--- config.mk ---
export PLATFORM = ihp-sg13g2
export DESIGN_NAME = stopwatch_ctrl
export DESIGN_NICKNAME = d
export VERILOG_FILES = /design/src/rtl/stopwatch_ctrl.sv
export SDC_FILE = /design/constraint.sdc
export NUM_CORES = 1
export LEC_CHECK = 0
export BUFFER_PORTS_ARGS = -buffer_cell sg13g2_buf_2
export CAP_MARGIN = 20
export CORE_MARGIN = 20
export CORE_UTILIZATION = 25
export CTS_BUF_LIST = sg13g2_buf_8 sg13g2_buf_16
export DETAILED_ROUTE_END_ITERATION = 7
export GPL_TIMING_DRIVEN = 0
export SLEW_MARGIN = 5
export SYNTH_ARGS = -nofsm -noshare
export SYNTH_HDL_FRONTEND = slang
export SYNTH_SLANG_ARGS = --single-unit
--- constraint.sdc ---
create_clock -name clk -period 1 [get_ports clk]
set_input_delay 0.2 -clock clk [delete_from_list [all_inputs] [get_ports clk]]
set_output_delay 0.2 -clock clk [all_outputs]
set_load 0.005 [all_outputs]
--- src/rtl/stopwatch_ctrl.sv ---
// Stopwatch control unit: key debounce/edge detection, 100 Hz prescaler,
// IDLE/RUN/PAUSE sequencing and display-freeze strobes for the datapath.
module stopwatch_ctrl #(
  parameter int unsigned TICK_DIV   = 500000,
  parameter int unsigned DEB_CYCLES = 250000
) (
  input  logic       clk,
  input  logic       rst,
  input  logic       key3,
  input  logic       key2,
  input  logic       key1,
  input  logic       key0,
  output logic [1:0] state,
  output logic       counting,
  output logic       paused,
  output logic       frozen,
  output logic       tick,
  output logic       cnt_clr,
  output logic       cnt_inc,
  output logic       disp_load
);

  localparam int unsigned NKEYS = 4;
  localparam int unsigned PW    = (TICK_DIV > 1) ? $clog2(TICK_DIV) : 1;
  localparam int unsigned DW    = $clog2(DEB_CYCLES + 1);

  localparam logic [PW-1:0] PRESC_LAST = PW'(TICK_DIV - 1);
  localparam logic [DW-1:0] DEB_LAST   = DW'(DEB_CYCLES - 1);

  typedef enum logic [1:0] {
    ST_IDLE  = 2'b00,
    ST_RUN   = 2'b01,
    ST_PAUSE = 2'b10
  } state_t;

  // Key conditioning: all vectors are {key3, key2, key1, key0}, 1 = released.
  logic [NKEYS-1:0] key_s1;
  logic [NKEYS-1:0] key_s2;
  logic [NKEYS-1:0] key_deb;
  logic [NKEYS-1:0] key_deb_d;
  logic [NKEYS-1:0] evt;
  logic [DW-1:0]    deb_cnt [NKEYS];

  // Synchronize, debounce, and turn each accepted press into a 1-cycle event.
  always_ff @(posedge clk) begin
    if (rst) begin
      key_s1    <= '1;
      key_s2    <= '1;
      key_deb   <= '1;
      key_deb_d <= '1;
      evt       <= '0;
      for (int unsigned i = 0; i < NKEYS; i++) begin
        deb_cnt[i] <= '0;
      end
    end else begin
      key_s1    <= {key3, key2, key1, key0};
      key_s2    <= key_s1;
      key_deb_d <= key_deb;
      evt       <= key_deb_d & ~key_deb;
      for (int unsigned i = 0; i < NKEYS; i++) begin
        if (key_s2[i] == key_deb[i]) begin
          deb_cnt[i] <= '0;
        end else if (deb_cnt[i] == DEB_LAST) begin
          key_deb[i] <= key_s2[i];
          deb_cnt[i] <= '0;
        end else begin
          deb_cnt[i] <= deb_cnt[i] + DW'(1);
        end
      end
    end
  end

  state_t        state_q;
  state_t        state_n;
  logic [PW-1:0] presc_q;
  logic [PW-1:0] presc_n;
  logic          frozen_n;
  logic          tick_n;
  logic          clr_n;
  logic          load_n;

  // State and output registers.
  always_ff @(posedge clk) begin
    if (rst) begin
      state_q   <= ST_IDLE;
      presc_q   <= '0;
      counting  <= 1'b0;
      paused    <= 1'b0;
      frozen    <= 1'b0;
      tick      <= 1'b0;
      cnt_clr   <= 1'b0;
      cnt_inc   <= 1'b0;
      disp_load <= 1'b0;
    end else begin
      state_q   <= state_n;
      presc_q   <= presc_n;
      counting  <= (state_n != ST_IDLE);
      paused    <= (state_n == ST_PAUSE);
      frozen    <= frozen_n;
      tick      <= tick_n;
      cnt_clr   <= clr_n;
      cnt_inc   <= tick_n;
      disp_load <= load_n;
    end
  end

  assign state = state_q;

  // Next state: the tick is decided from the current RUN cycle before any
  // key event, so an event landing on a tick cycle never swallows the tick.
  always_comb begin
    state_n  = state_q;
    presc_n  = presc_q;
    frozen_n = frozen;
    tick_n   = 1'b0;
    clr_n    = 1'b0;
    load_n   = 1'b0;

    if (state_q == ST_RUN) begin
      if (presc_q == PRESC_LAST) begin
        presc_n = '0;
        tick_n  = 1'b1;
        load_n  = ~frozen;
      end else begin
        presc_n = presc_q + PW'(1);
      end
    end

    // One event per cycle, key3 > key2 > key1 > key0; the rest are dropped.
    if (evt[3]) begin
      state_n  = ST_IDLE;
      clr_n    = 1'b1;
      frozen_n = 1'b0;
      presc_n  = '0;
    end else if (evt[2]) begin
      case (state_q)
        ST_IDLE: begin
          state_n = ST_RUN;
          presc_n = '0;
        end
        ST_RUN:   state_n = ST_PAUSE;
        ST_PAUSE: state_n = ST_RUN;
        default:  state_n = ST_IDLE;
      endcase
    end else if (evt[1]) begin
      if (state_q == ST_RUN) begin
        frozen_n = 1'b1;
        load_n   = 1'b1;
      end
    end else if (evt[0]) begin
      if (state_q == ST_RUN) begin
        frozen_n = 1'b0;
        load_n   = 1'b1;
      end
    end

    if (state_q != ST_IDLE && state_q != ST_RUN && state_q != ST_PAUSE) begin
      state_n = ST_IDLE;
    end
  end

endmodule

Word level (Yosys, flattened, before mapping)
Memory sizes are Yosys's and may differ from the RTL's.
Index checks and enable logic that the tools add are counted.
Widths: inputs -> output; s select.
{"block": "classes", "add_sub_neg": 5, "n_mul": 0, "div": 0, "order_cmp": 0, "eq_ne": 14, "shift": 0, "muxes": 79, "bitwise": 21, "n_reduce_logical": 14}
{"op": "$mux 18", "count": 12}
{"op": "$mux 19", "count": 4}
{"op": "$add 18x1->18 const B", "count": 4}
{"op": "$eq 18x18->1 const B", "count": 4}
{"op": "$mux 1", "count": 59}
{"op": "$add 19x1->19 const B", "count": 1}
{"op": "$eq 19x19->1 const B", "count": 1}
{"op": "$or 1x1->1", "count": 12}
{"op": "$reduce_and 2->1", "count": 4}
{"op": "$not 1->1", "count": 7}
{"op": "$mux 2", "count": 3}
{"op": "$reduce_bool 2->1", "count": 3}
{"op": "$reduce_or 2->1", "count": 3}
{"op": "$and 4x4->4", "count": 1}
{"op": "$eq 1x1->1", "count": 4}
{"op": "$eq 2x2->1 const B", "count": 2}
{"op": "$not 4->4", "count": 1}
{"op": "$pmux 2 s2", "count": 1}
{"op": "$reduce_and 3->1", "count": 1}
{"op": "$eq 2x1->1 const B", "count": 1}
{"op": "$logic_and 1x1->1", "count": 2}
{"op": "$logic_not 2->1", "count": 1}
{"op": "$ne 2x1->1 const B", "count": 1}
{"op": "$ne 2x2->1 const B", "count": 1}
{"block": "word_totals", "reg_bits": 47, "latch_bits": 0, "mem_bits_rw": 72, "rom_bits": 0, "word_cells": 150, "mem_count": 1}
{"name": "deb_cnt", "depth": 4, "word_bits": 18, "read_ports": 4, "rd_ports_with_merged_regs": 0, "write_ports": 4, "line_no": "42", "source": "logic [DW-1:0] deb_cnt [NKEYS];"}

Longest topological paths before layout
Gate-level depths: netlist of run 1.
{"block": "logic_depth", "ltp_word": 8, "depth_mapped": 8, "depth_no_buf": 5}

Least setup slack after synthesis of run 1
OpenSTA, ideal clock, no wires.
{"block": "synth_path", "kind": "reg2reg", "start": "reg state_q[0] (netlist: state[0])", "end": "reg presc_q[17]", "setup_time_ns": 0.122, "arrival_time_ns": 1.004, "t_required_ns": 0.878, "slack_ns": -0.125, "path_stages_with_launch": 9, "path_buffers": 3, "synth_period_minus_slack_ns": 1.125, "path_cell_list": "dfrbpq_1 -> nor2b_1 -> buf_4 -> and4_1 -> buf_4 -> buf_8 -> nand4_1 -> xor2_1 -> nor2_1"}
{"block": "synth_via", "elab_chain_cells": 4, "word_cells_on_any_way": 5, "cone_classes": "eq/ne (1); mux (3); reduce/logical (1)"}
{"element": "start: declaration", "line_no": "73", "source": "state_t state_q;"}
{"element": "start signal: assignment", "line_no": "95", "source": "state_q <= state_n;"}
{"element": "$eq 2x1->1", "line_no": "119", "source": "if (state_q == ST_RUN) begin"}
{"element": "$mux 19", "line_no": "119"}
{"element": "$mux 19", "line_no": "136", "source": "case (state_q)"}
{"element": "$mux 19 *", "line_no": "135", "source": "end else if (evt[2]) begin"}
{"element": "end signal: assignment", "line_no": "96", "source": "presc_q <= presc_n;"}
{"element": "end: declaration", "line_no": "75", "source": "logic [PW-1:0] presc_q;"}
Mark *: on every way between the ends. The rest lies on a longest branch, timed or not.
A chain may end at the register's enable or synchronous reset.

==> metrics.md, run 1 <==
| Metric | Value |
|---|---|
| Upper clock frequency limit | 891 MHz |
| Most area-consuming cells after synthesis | sg13g2_dfrbpq_1 (57%), sg13g2_nor2_1 (7.9%), sg13g2_xor2_1 (7.6%) |
| Depth of the CTS H-tree | 5 |
| Path type of the worst setup path | reg2reg |
| # rows | 52 |
| Worst hold path type | in2reg |
| Library cell occupying the most area in the post-synthesis netlist | sg13g2_dfrbpq_1 |
| Starting density of the core | 0.256 |
| Total number of nets in the final design | roughly 840 |
| Number of endpoints failing setup at the final stage | 59 |
| CTS root buf | sg13g2_buf_8 |
| WL/cell | ~19 um |
| Total vias in the final route | approximately 4.2k |
| Worst setup path endpoint | deb_cnt[1][15]$_SDFF_PN0_ |
| Clock Path Buffers | 3 |
| Measured slew at the worst slew-check pin | 0.212 ns |
| Post-synthesis cell count | between 500 and 600 |
| Non-filler instance count after layout | ~840 |
| Max-fanout violation count | 1 |
| Number of antenna violations at the first check in global routing | 0 |
| Die outline area | slightly below 60000 um^2 |
| Crit path from | deb_cnt[1][3]$_SDFF_PN0_ |
| Final core utilization | 0.367 |
| Seq/Total Area, Yosys | 0.574 |
| Max capacitance violation total | 0 |
| Worst-skew pair later-pin latency | roughly 0.37 ns |
| Die height | approximately 240 um |
| Area growth from synthesis to layout | 43.5% |
| VDD IR max | about 10 mV |
| Worst setup slack for register-to-register paths | -0.12 ns |
| Hold violation total from the final report | 0 |
| Post-detailed-route via-to-cell ratio | 4.93 |
| DP Wirelength | about 9.5 mm |
| Data required, critical path | ~1.3 ns |
| Fin worst setup slack | -0.123 ns |
| Capture instance of the worst register-to-register path | deb_cnt[1][15]$_SDFF_PN0_ |
| Share of cells above drive strength 1 | 0.291 |
| Worst R2R Path Depth | 9 |
| Area share of the largest cell type after synthesis | 0.574 |
| Core outline area | around 39000 um^2 |
| Leftover overflow at the end of global routing | 0 |
| Clk_skew | around 0.021 ns |
| Count of state elements after synthesis | 118 |
| Number of top-level pins | 15 |
| Number of DRC violations after detailed routing | 0 |
| Violations in the final reports | fanout limit, setup timing |
| Period Utilization, post-route | 1.12 |
| Static leakage | between 1500 and 2000 nW |
| Yosys synthesis warning count | 1 |
| Result of the run | finished, violations left |
| Inserted Clock Buffers | between 40 and 50 |
| Tap cell instance count | 0 |
| Max-slew violations | 0 |
| Setup slack after placement | -0.446 ns |
| Number of antenna diodes | 0 |
| Reg2reg start | deb_cnt[1][3]$_SDFF_PN0_ |
| Clock Pin Slew Worst Setup and Hold Paths | 0.02 ns |
| Drt total wl | approximately 16 mm |
| Final worst path period need | ~1.1 ns |
| Netlist area before placement | between 10000 and 15000 um^2 |
| Initial detailed-routing violation count | between 100 and 150 |
| Hold Slack | ~0.24 ns |
| First-pass GRT wire length | between 20 and 25 mm |
| Maximum fanout along the worst path | 8 |
| Final weighted congestion of routability-driven global placement | between 0.4 and 0.5 |
| Setup repair after global routing missed its margin | yes |
| GRT Overall Usage | 0.0360 |
| Number of iterations in the first detailed-routing pass | 6 |
| Total instance count after detailed placement | between 600 and 700 |
| Post-synthesis average cell area | 18.5 um^2 |
| TritonCTS clock tree | done |
| Post-route antenna net violation count | 0 |
| Number of buffer cells added on primary ports | 13 |
| Width of the die | ~240 um |
| Type of origin of the critical path | flop |
| Pin count of the biggest net entering global routing | 17 |
| CTS Sinks | 118 |
| Slew Limit Headroom | 0.915 |
| Category of the worst setup path capture point | flop |
| Synth cell types | 31 |
| Vias in the first global route | 4107 |
| CP Data Arrival Time | 1.38 ns |
| Cell Pwr Density | ~910 nW/um^2 |
## layout make-up
class                   count  area, um^2
inverters                  22         120
flip-flops and latches    118        5870
clock inverters            10        54.4
repair buffers            128        1500
multi-input cells         380        4280
plain buffers              18         261
tie cells                 118         856
clock buffers              49        1500
fillers                  2436       24900
## per-stage QoR
step | setup TNS, ns | power (mW) | instance area, um^2
detailed placement | -22.29 | 6.51 | 11200
finish | -3.86 | 13.1 | 14400
CTS | -4.66 | 13.2 | 13800
global route | -8.43 | 13.6 | 14400
global placement | -14.16 | 6.51 | 11100
floorplan | -0.640 | 6.48 | 11000
## registers in the layout (all words and copies together) (netlist names)
signal and flops:
cnt_inc 1, deb_cnt 72, paused 1, key_deb 4, key_s1 4, key_s2 4, presc_q 19, counting 1
frozen 1, disp_load 1, key_deb_d 4, cnt_clr 1, state 1, evt 4
## cells in the mapped netlist, drive strengths merged
library cell,number
dfrbpq,118
nor2,111
xor2,53
xnor2,37
nand3,30
nand2,29
nand4,27
buf,23
inv,22
nor4,18
or2,18
nand2b,16
and3,7
nor3,7
and2,6
nor2b,5
a21oi,4
mux2,4
o21ai,3
and4,2
a21o,1
a22oi,1
or3,1
tiehi,1
## power breakdown
group	total, mW	internal, mW	switching [mW]
sequential	6.36	6.35	0.00558
clock	6.59	4.76	1.83
combinational	0.180	0.0724	0.108
total	13.1	11.2	1.94
## cell families after synthesis
group | synth area share
muxes | 0.00721
AOI/OAI and AO/OA | 0.00865
xor gates and xnor gates | 0.130
DFF | 0.574
and+or+nand+nor | 0.245
other | 0.000721
buffers and inverters | 0.0337
## how the worst min path moves through the flow
stage	from	to	slack, ns	depth (start not counted)
after floorplan	key_deb_d[1]$_SDFF_PP1_	evt[1]$_SDFF_PP0_	0.24	2
after global placement	key_deb_d[2]$_SDFF_PP1_	evt[2]$_SDFF_PP0_	0.25	2
after detailed placement	key_deb_d[2]$_SDFF_PP1_	evt[2]$_SDFF_PP0_	0.25	2
after CTS	key1	key_s1[1]$_SDFF_PP1_	0.02	2
after global routing	key_s1[1]$_SDFF_PP1_	key_s2[1]$_SDFF_PP1_	0.26	1
final	rst	deb_cnt[3][0]$_SDFF_PN0_	0.24	3
## worst max-delay path, cell delays in order (launching register included)
cell and delay, ns:
sg13g2_dfrbpq_2 0.19, sg13g2_and4_1 0.17, sg13g2_buf_2 0.09, sg13g2_buf_8 0.07, sg13g2_nand4_1 0.13, sg13g2_buf_2 0.12
sg13g2_nand2b_2 0.05, sg13g2_buf_8 0.08, sg13g2_buf_16 0.07, sg13g2_nor2_2 0.02
## cell usage in the layout (no fill, tap or decap), drive strengths merged, types with 5 or more instances in the layout
master,count
inv,32
nor4,18
and3,7
or2,18
nand2,29
buf,191
nand2b,16
nand3,30
xor2,53
nor2,111
nand4,27
and2,6
xnor2,37
nor3,7
dfrbpq,118
nor2b,5
tiehi,118
## what timing repair did
action | 4_1_cts | 5_1_grt
gates resized for setup | 105 | 77
hold endpoints to repair | 3 | 1
setup buffers | 63 | 45
pin swaps | 71 | 79
hold buffers | 3 | 1
setup endpoints to repair | 83 | 87
## metal layers
layer,wire length (um),vias to the layer above,GRT usage
Metal1,-,2354,-
Metal2,9090,1748,0.0897
Metal3,6440,58,0.0577
Metal4,288,0,0
Metal5,0,-,0
No activity file was read; power rests on OpenSTA's default activity.
==> run 2, diff against run 1 <==
--- a/config.mk
+++ b/config.mk
@@ -10,8 +10,10 @@
 export CORE_MARGIN = 20
 export CORE_UTILIZATION = 25
 export CTS_BUF_LIST = sg13g2_buf_8 sg13g2_buf_16
+export CTS_CLUSTER_SIZE = 8
 export DETAILED_ROUTE_END_ITERATION = 7
 export GPL_TIMING_DRIVEN = 0
+export MAX_ROUTING_LAYER = Metal4
 export SLEW_MARGIN = 5
 export SYNTH_ARGS = -nofsm -noshare
 export SYNTH_HDL_FRONTEND = slang
==> metrics.md, run 2 (same netlist as run 1, synthesis figures left out) <==
| Metric | Value |
|---|---|
| Routed Metal4 length | 270 um (-6.3%) |
| Most common cell after layout, fill and taps aside | sg13g2_tiehi |
| Final core utilization | 0.365 (-0.00240) |
| Tap cell instance count | 0 (unchanged) |
| Leading cell types in the layout, fill and taps excluded | sg13g2_tiehi (118), sg13g2_buf_1 (79), sg13g2_dfrbpq_1 (65) |
| Fin worst setup slack | -0.128 ns (-0.00519 ns) |
| Core outline area | 39300 um^2 (unchanged) |
| Die outline area | 57900 um^2 (unchanged) |
| Path type of the worst setup path | reg2reg |
| Largest registers | deb_cnt (72), presc_q (19) |
| # rows | 52 (unchanged) |
| Vias in the first global route | 4112 (+0.12%) |
| Slew Limit Headroom | 0.915 (about the same) |
| Total number of nets in the final design | 834 (-0.83%) |
| Die height | 241 um (unchanged) |
| Number of iterations in the first detailed-routing pass | 5 (-1) |
| Leftover overflow at the end of global routing | 0 (unchanged) |
| Post-route antenna net violation count | 0 (unchanged) |
| Number of antenna diodes | 0 (unchanged) |
| Maximum fanout along the worst path | 8 (unchanged) |
| Type of origin of the critical path | flop |
| Pin count of the biggest net entering global routing | 17 (unchanged) |
| Clock Path Buffers | 3 (unchanged) |
| Clock Pin Slew Worst Setup and Hold Paths | 0.02 ns (about the same) |
| Worst-skew pair later-pin latency | 0.37 ns (about the same) |
| CTS root buf | sg13g2_buf_8 |
| Category of the worst setup path capture point | flop |
| Delay of the slowest cell on the worst path | 0.19 ns (about the same) |
| Setup repair after global routing missed its margin | yes |
| Final worst path period need | 1.13 ns (+0.00518 ns) |
| WL Metal2 | 9.07 mm (-0.22%) |
| Worst hold path type | in2reg |
| Sum of internal, switching and leakage power | 13.1 mW (about the same) |
| Measured slew at the worst slew-check pin | 0.212 ns (-0.0000143 ns) |
| VDD IR max | 8.88 mV (-9.2%) |
| Hold violation total from the final report | 0 (unchanged) |
| Max capacitance violation total | 0 (unchanged) |
| Depth of the CTS H-tree | 5 (unchanged) |
| Number of antenna violations at the first check in global routing | 0 (unchanged) |
| Drt total wl | 15.7 mm (-0.59%) |
| Number of DRC violations after detailed routing | 0 (unchanged) |
| Share of cells above drive strength 1 | 0.285 (-0.00594) |
| Inserted Clock Buffers | 49 (unchanged) |
| Width of the die | 241 um (unchanged) |
| Data required, critical path | 1.25 ns (about the same) |
| Initial detailed-routing violation count | 109 (-2.7%) |
| Result of the run | finished, violations left |
| CP Data Arrival Time | 1.37 ns (about the same) |
| TritonCTS clock tree | done |
| Number of buffer cells added on primary ports | 13 (unchanged) |
| Total negative slack | -3.87 ns (-0.00937 ns) |
| DP Wirelength | 9.49 mm (unchanged) |
| WL/cell | 18.8 um (+0.24%) |
| Setup slack after placement | -0.446 ns (unchanged) |
| Total instance count after detailed placement | 683 (unchanged) |
| GRT Overall Usage | 0.0498 (+0.0138) |
| Max-slew violations | 0 (unchanged) |
| Number of endpoints failing setup at the final stage | 58 (-1.7%) |
| Area growth from synthesis to layout | 42.6% |
| Max-fanout violation count | 1 (unchanged) |
| Upper clock frequency limit | 887 MHz (-0.46%) |
| Non-filler instance count after layout | 836 (-0.83%) |
| Cell chain of the critical path | and4_1 > buf_2 > buf_8 > nand4_1 > buf_2 > nand2b_2 > buf_8 > buf_16 > nor2_1 |
| Starting density of the core | 0.256 (unchanged) |
| Total vias in the final route | 4125 (-0.84%) |
| Metal3 wire length | 6.38 mm (-0.85%) |
| Period Utilization, post-route | 1.13 (+0.00518) |
| Number of top-level pins | 15 (unchanged) |
| Post-detailed-route via-to-cell ratio | 4.93 (about the same) |
| Standard cell with the maximum stage delay on the critical path | sg13g2_dfrbpq_2 |
| CTS Sinks | 118 (unchanged) |
| Final weighted congestion of routability-driven global placement | 0.573 (+23%) |
| First-pass GRT wire length | 24.8 mm (+0.38%) |
| Number of flip-flops in the largest register | 72 (unchanged) |
| Cell Pwr Density | 915 nW/um^2 (+0.59%) |
| Largest Register | deb_cnt |
| Clk_skew | 0.00716 ns (-0.0140 ns) |
| Static leakage | 1660 nW (+0.32%) |
| Violations in the final reports | fanout limit, setup timing |
-- run 2: cell count changes in the layout (fill, tap and decap cells not counted) --
cell and delta:
sg13g2_a21oi_1 -1, sg13g2_a21oi_2 +1, sg13g2_buf_1 -4, sg13g2_buf_4 -2
sg13g2_dfrbpq_1 -2, sg13g2_dfrbpq_2 +2, sg13g2_dlygate4sd3_1 -1, sg13g2_nand2_1 +1
sg13g2_nand2_2 -1, sg13g2_nor2_1 +7, sg13g2_nor2_2 -7
-- run 2: layer usage --
metal | global-route usage | up-vias | part of all wire
Metal1 | - | 2340 | -
Metal2 | 0.0900 | 1724 | 0.58
Metal3 | 0.0574 | 61 | 0.41
Metal4 | 0 | 0 | 0.017
Metal5 | - | - | 0
-- run 2: metrics by stage --
stage | hold WS (ns) | area (um^2)
after floorplan | 0.240 | 11000
after global placement | 0.249 | 11100
after detailed placement | 0.246 | 11200
after CTS | 0.0177 | 13800
after global routing | 0.00191 | 14300
final | 0.0296 | 14300
-- run 2: worst max-delay path: cells and delay by family (launching register included) --
family	cells	cell delay, ns
AND/OR/NAND/NOR	4	0.38
buffers and inverters	5	0.43
flip-flops	1	0.19
-- run 2: timing repair --
action	4_1_cts	5_1_grt
gates resized for setup	105	71
setup buffers	63	40
endpoints found under the setup margin	83	87
hold buffers	3	0
pin swaps	71	68
endpoints found under the hold margin	3	0
-- run 2: worst paths after layout --
path                               endpoint                     start  depth (start not counted)  slack [ns]
setup reg to reg  deb_cnt[1][15]$_SDFF_PN0_  deb_cnt[1][3]$_SDFF_PN0_                          9       -0.13
hold reg to reg           evt[0]$_SDFF_PP0_   key_deb_d[0]$_SDFF_PP1_                          2        0.25
setup / recovery  deb_cnt[1][15]$_SDFF_PN0_  deb_cnt[1][3]$_SDFF_PN0_                          9       -0.13
hold / removal         key_s1[1]$_SDFF_PP1_                      key1                          2        0.03
-- run 2: area by class of cell --
class	instances	area [um^2]
clock buffers	49	1500
repair buffers	122	1430
flip-flops and latches	118	5880
plain buffers	17	252
multi-input cells	380	4250
fillers	2446	25000
tie cells	118	856
inverters	22	120
clock inverters	10	54.4
-- run 2: power breakdown --
| group | total (mW) | internal [mW] | switching [mW] |
|---|---|---|---|
| Clock | 6.59 | 4.76 | 1.83 |
| Combinational | 0.177 | 0.0705 | 0.107 |
| Sequential | 6.36 | 6.35 | 0.00565 |
==> run 3, diff against run 2 <==
--- a/config.mk
+++ b/config.mk
@@ -8,12 +8,13 @@
 export BUFFER_PORTS_ARGS = -buffer_cell sg13g2_buf_2
 export CAP_MARGIN = 20
 export CORE_MARGIN = 20
-export CORE_UTILIZATION = 25
+export CORE_UTILIZATION = 55
 export CTS_BUF_LIST = sg13g2_buf_8 sg13g2_buf_16
 export CTS_CLUSTER_SIZE = 8
 export DETAILED_ROUTE_END_ITERATION = 7
 export GPL_TIMING_DRIVEN = 0
 export MAX_ROUTING_LAYER = Metal4
+export PLACE_DENSITY = 0.78
 export SLEW_MARGIN = 5
 export SYNTH_ARGS = -nofsm -noshare
 export SYNTH_HDL_FRONTEND = slang
==> metrics.md, run 3 (same netlist as run 1, synthesis figures left out) <==
| Metric | Value |
|---|---|
| Initial detailed-routing violation count | 268 (+150%) |
| Share of cells above drive strength 1 | 0.277 (-0.00769) |
| Post-route antenna net violation count | 0 (unchanged) |
| Core outline area | 17800 um^2 (-55%) |
| Worst setup slack for register-to-register paths | -0.21 ns (-0.08 ns) |
| Violations in the final reports | fanout limit, setup timing |
| Die height | 175 um (-27%) |
| Final worst path period need | 1.21 ns (+0.0849 ns) |
| First-pass GRT wire length | 29.8 mm (+20%) |
| Largest registers | deb_cnt (72), presc_q (19) |
| Number of iterations in the first detailed-routing pass | 5 (unchanged) |
| Category of the worst setup path capture point | flop |
| Vias in the first global route | 4677 (+14%) |
| Max-slew violations | 0 (unchanged) |
| Inserted Clock Buffers | 49 (unchanged) |
| Path type of the worst setup path | reg2reg |
| CP Data Arrival Time | 1.45 ns (+0.08 ns) |
| CTS root buf | sg13g2_buf_8 |
| Largest Register | deb_cnt |
| Type of origin of the critical path | flop |
| Leading cell types in the layout, fill and taps excluded | sg13g2_tiehi (118), sg13g2_buf_1 (93), sg13g2_dfrbpq_1 (74) |
| VDD IR max | 22.6 mV (+150%) |
| Slew Limit Headroom | 0.907 (-0.00890) |
| Clock Pin Slew Worst Setup and Hold Paths | 0.02 ns (about the same) |
| Number of antenna diodes | 0 (unchanged) |
| Combined area of the multi-input logic cells | 4270 um^2 (+0.38%) |
| Number of filler instances in the final layout | 548 (-78%) |
| Clock Path Buffers | 3 (unchanged) |
| Number of DRC violations after detailed routing | 0 (unchanged) |
| Most common cell after layout, fill and taps aside | sg13g2_tiehi |
| Setup repair after global routing missed its margin | yes |
| WL/cell | 23.8 um (+26%) |
| TritonCTS clock tree | done |
| # rows | 35 (-33%) |
| Max capacitance violation total | 0 (unchanged) |
| Final weighted congestion of routability-driven global placement | 0.592 (+3.3%) |
| Worst setup path endpoint | deb_cnt[2][17]$_SDFF_PN0_ |
| CTS Sinks | 118 (unchanged) |
| Final core utilization | 0.804 (+0.440) |
| Reg2reg start | deb_cnt[2][1]$_SDFF_PN0_ |
| Width of the die | 175 um (-27%) |
| Fin worst setup slack | -0.213 ns (-0.0849 ns) |
| Pin count of the biggest net entering global routing | 17 (unchanged) |
| DP Wirelength | 9.52 mm (+0.37%) |
| Area growth from synthesis to layout | 42.6% (about the same) |
| Number of buffer cells added on primary ports | 13 (unchanged) |
| Hold Slack | 0.0103 ns (-0.0193 ns) |
| Starting density of the core | 0.564 (+0.308) |
| Drt total wl | 20.3 mm (+29%) |
| Total vias in the final route | 4830 (+17%) |
| Proportion of power drawn by combinational gates | 0.014 (about the same) |
| Worst-skew pair later-pin latency | 0.36 ns (about the same) |
| Upper clock frequency limit | 825 MHz (-7.0%) |
| Hold violation total from the final report | 0 (unchanged) |
| Maximum fanout along the worst path | 4 (-4) |
| Total instance count after detailed placement | 683 (unchanged) |
| Non-filler instance count after layout | 852 (+1.9%) |
| Die outline area | 30700 um^2 (-47%) |
| Number of endpoints failing setup at the final stage | 74 (+28%) |
| Measured slew at the worst slew-check pin | 0.234 ns (+0.0223 ns) |
| Max-fanout violation count | 1 (unchanged) |
| Net load switching power | 2.03 mW (+4.7%) |
| GRT Overall Usage | 0.114 (+0.0646) |
| Int Power | 11.2 mW (about the same) |
| Number of flip-flops in the largest register | 72 (unchanged) |
| Crit path from | deb_cnt[2][1]$_SDFF_PN0_ |
| Period Utilization, post-route | 1.21 (+0.0849) |
| Post-detailed-route via-to-cell ratio | 5.67 (+15%) |
| Capture instance of the worst register-to-register path | deb_cnt[2][17]$_SDFF_PN0_ |
| Register share of total power | 0.481 (-0.004) |
| Number of antenna violations at the first check in global routing | 0 (unchanged) |
| Static leakage | 358 nW (-78%) |
| Switching part of the total power | 0.154 (+0.00601) |
| Number of top-level pins | 15 (unchanged) |
| Cell Pwr Density | 920 nW/um^2 (+0.58%) |
| Result of the run | finished, violations left |
| Depth of the CTS H-tree | 5 (unchanged) |
| Clk network pwr share | 0.505 (+0.003) |
| Worst hold path type | in2reg |
| Clk_skew | 0.00599 ns (-0.00117 ns) |
| Tap cell instance count | 0 (unchanged) |
| Data required, critical path | 1.24 ns (about the same) |
| Setup slack after placement | -0.455 ns (-0.00853 ns) |
| Area taken by flip-flops and latches | 5860 um^2 (-0.28%) |
| Total number of nets in the final design | 850 (+1.9%) |
| Leftover overflow at the end of global routing | 0 (unchanged) |
| Worst R2R Path Depth | 6 (-3) |
-- run 3: worst max-delay path, cell delays in order (launching register included) --
cell and delay (ns):
sg13g2_dfrbpq_2 0.21, sg13g2_nand4_1 0.15, sg13g2_buf_2 0.13, sg13g2_nor4_2 0.23
sg13g2_nand2b_1 0.13, sg13g2_xnor2_1 0.14, sg13g2_nor2_1 0.08
-- run 3: metal layers --
metal | wire length (um) | GRT usage | share of wire | vias up
Metal4 | 1310 | 0.00443 | 0.064 | 0
Metal5 | 0 | - | 0 | -
Metal3 | 7270 | 0.106 | 0.36 | 217
Metal2 | 11700 | 0.235 | 0.58 | 2238
Metal1 | - | - | - | 2375
-- run 3: worst min path at each step --
stage | start | to | slack, ns | cells after the start
global placement | key_deb_d[0]$_SDFF_PP1_ | evt[0]$_SDFF_PP0_ | 0.25 | 2
CTS | key3 | key_s1[3]$_SDFF_PP1_ | 0.0007 | 2
floorplan | key_deb_d[1]$_SDFF_PP1_ | evt[1]$_SDFF_PP0_ | 0.24 | 2
finish | key3 | key_s1[3]$_SDFF_PP1_ | 0.01 | 2
detailed placement | key_deb_d[1]$_SDFF_PP1_ | evt[1]$_SDFF_PP0_ | 0.25 | 2
global route | key3 | key_s1[3]$_SDFF_PP1_ | -0.003 | 2
-- run 3: area by class of cell --
class	count	area share
plain buffers	17	0.0157
inverters	22	0.00847
clock inverters	10	0.00379
flip-flops and latches	118	0.408
clock buffers	49	0.105
multi-input cells	380	0.297
tie cells	118	0.0597
repair buffers	138	0.102
-- run 3: what timing repair did --
item	4_1_cts	5_1_grt
hold endpoints to repair	1	0
hold buffers	1	0
endpoints found under the setup margin	78	85
resized for setup	98	65
pin swaps	69	71
gates cloned	0	0
setup buffers	75	48
-- run 3: power groups by stage --
stage	clock [mW]	combinational (mW)	sequential, mW
2_1_floorplan	0	0.0861	6.40
3_3_place_gp	0	0.104	6.40
3_5_place_dp	0	0.111	6.40
4_1_cts	6.65	0.143	6.35
5_1_grt	6.96	0.199	6.36
6_report	6.67	0.180	6.36
-- run 3: stage by stage --
stage	area, um^2	power [mW]	TNS, ns
2_1_floorplan	11000	6.48	-0.640
3_3_place_gp	11100	6.50	-9.33
3_5_place_dp	11200	6.51	-18.89
4_1_cts	13800	13.2	-5.76
5_1_grt	14400	13.5	-12.65
6_report	14400	13.2	-7.65
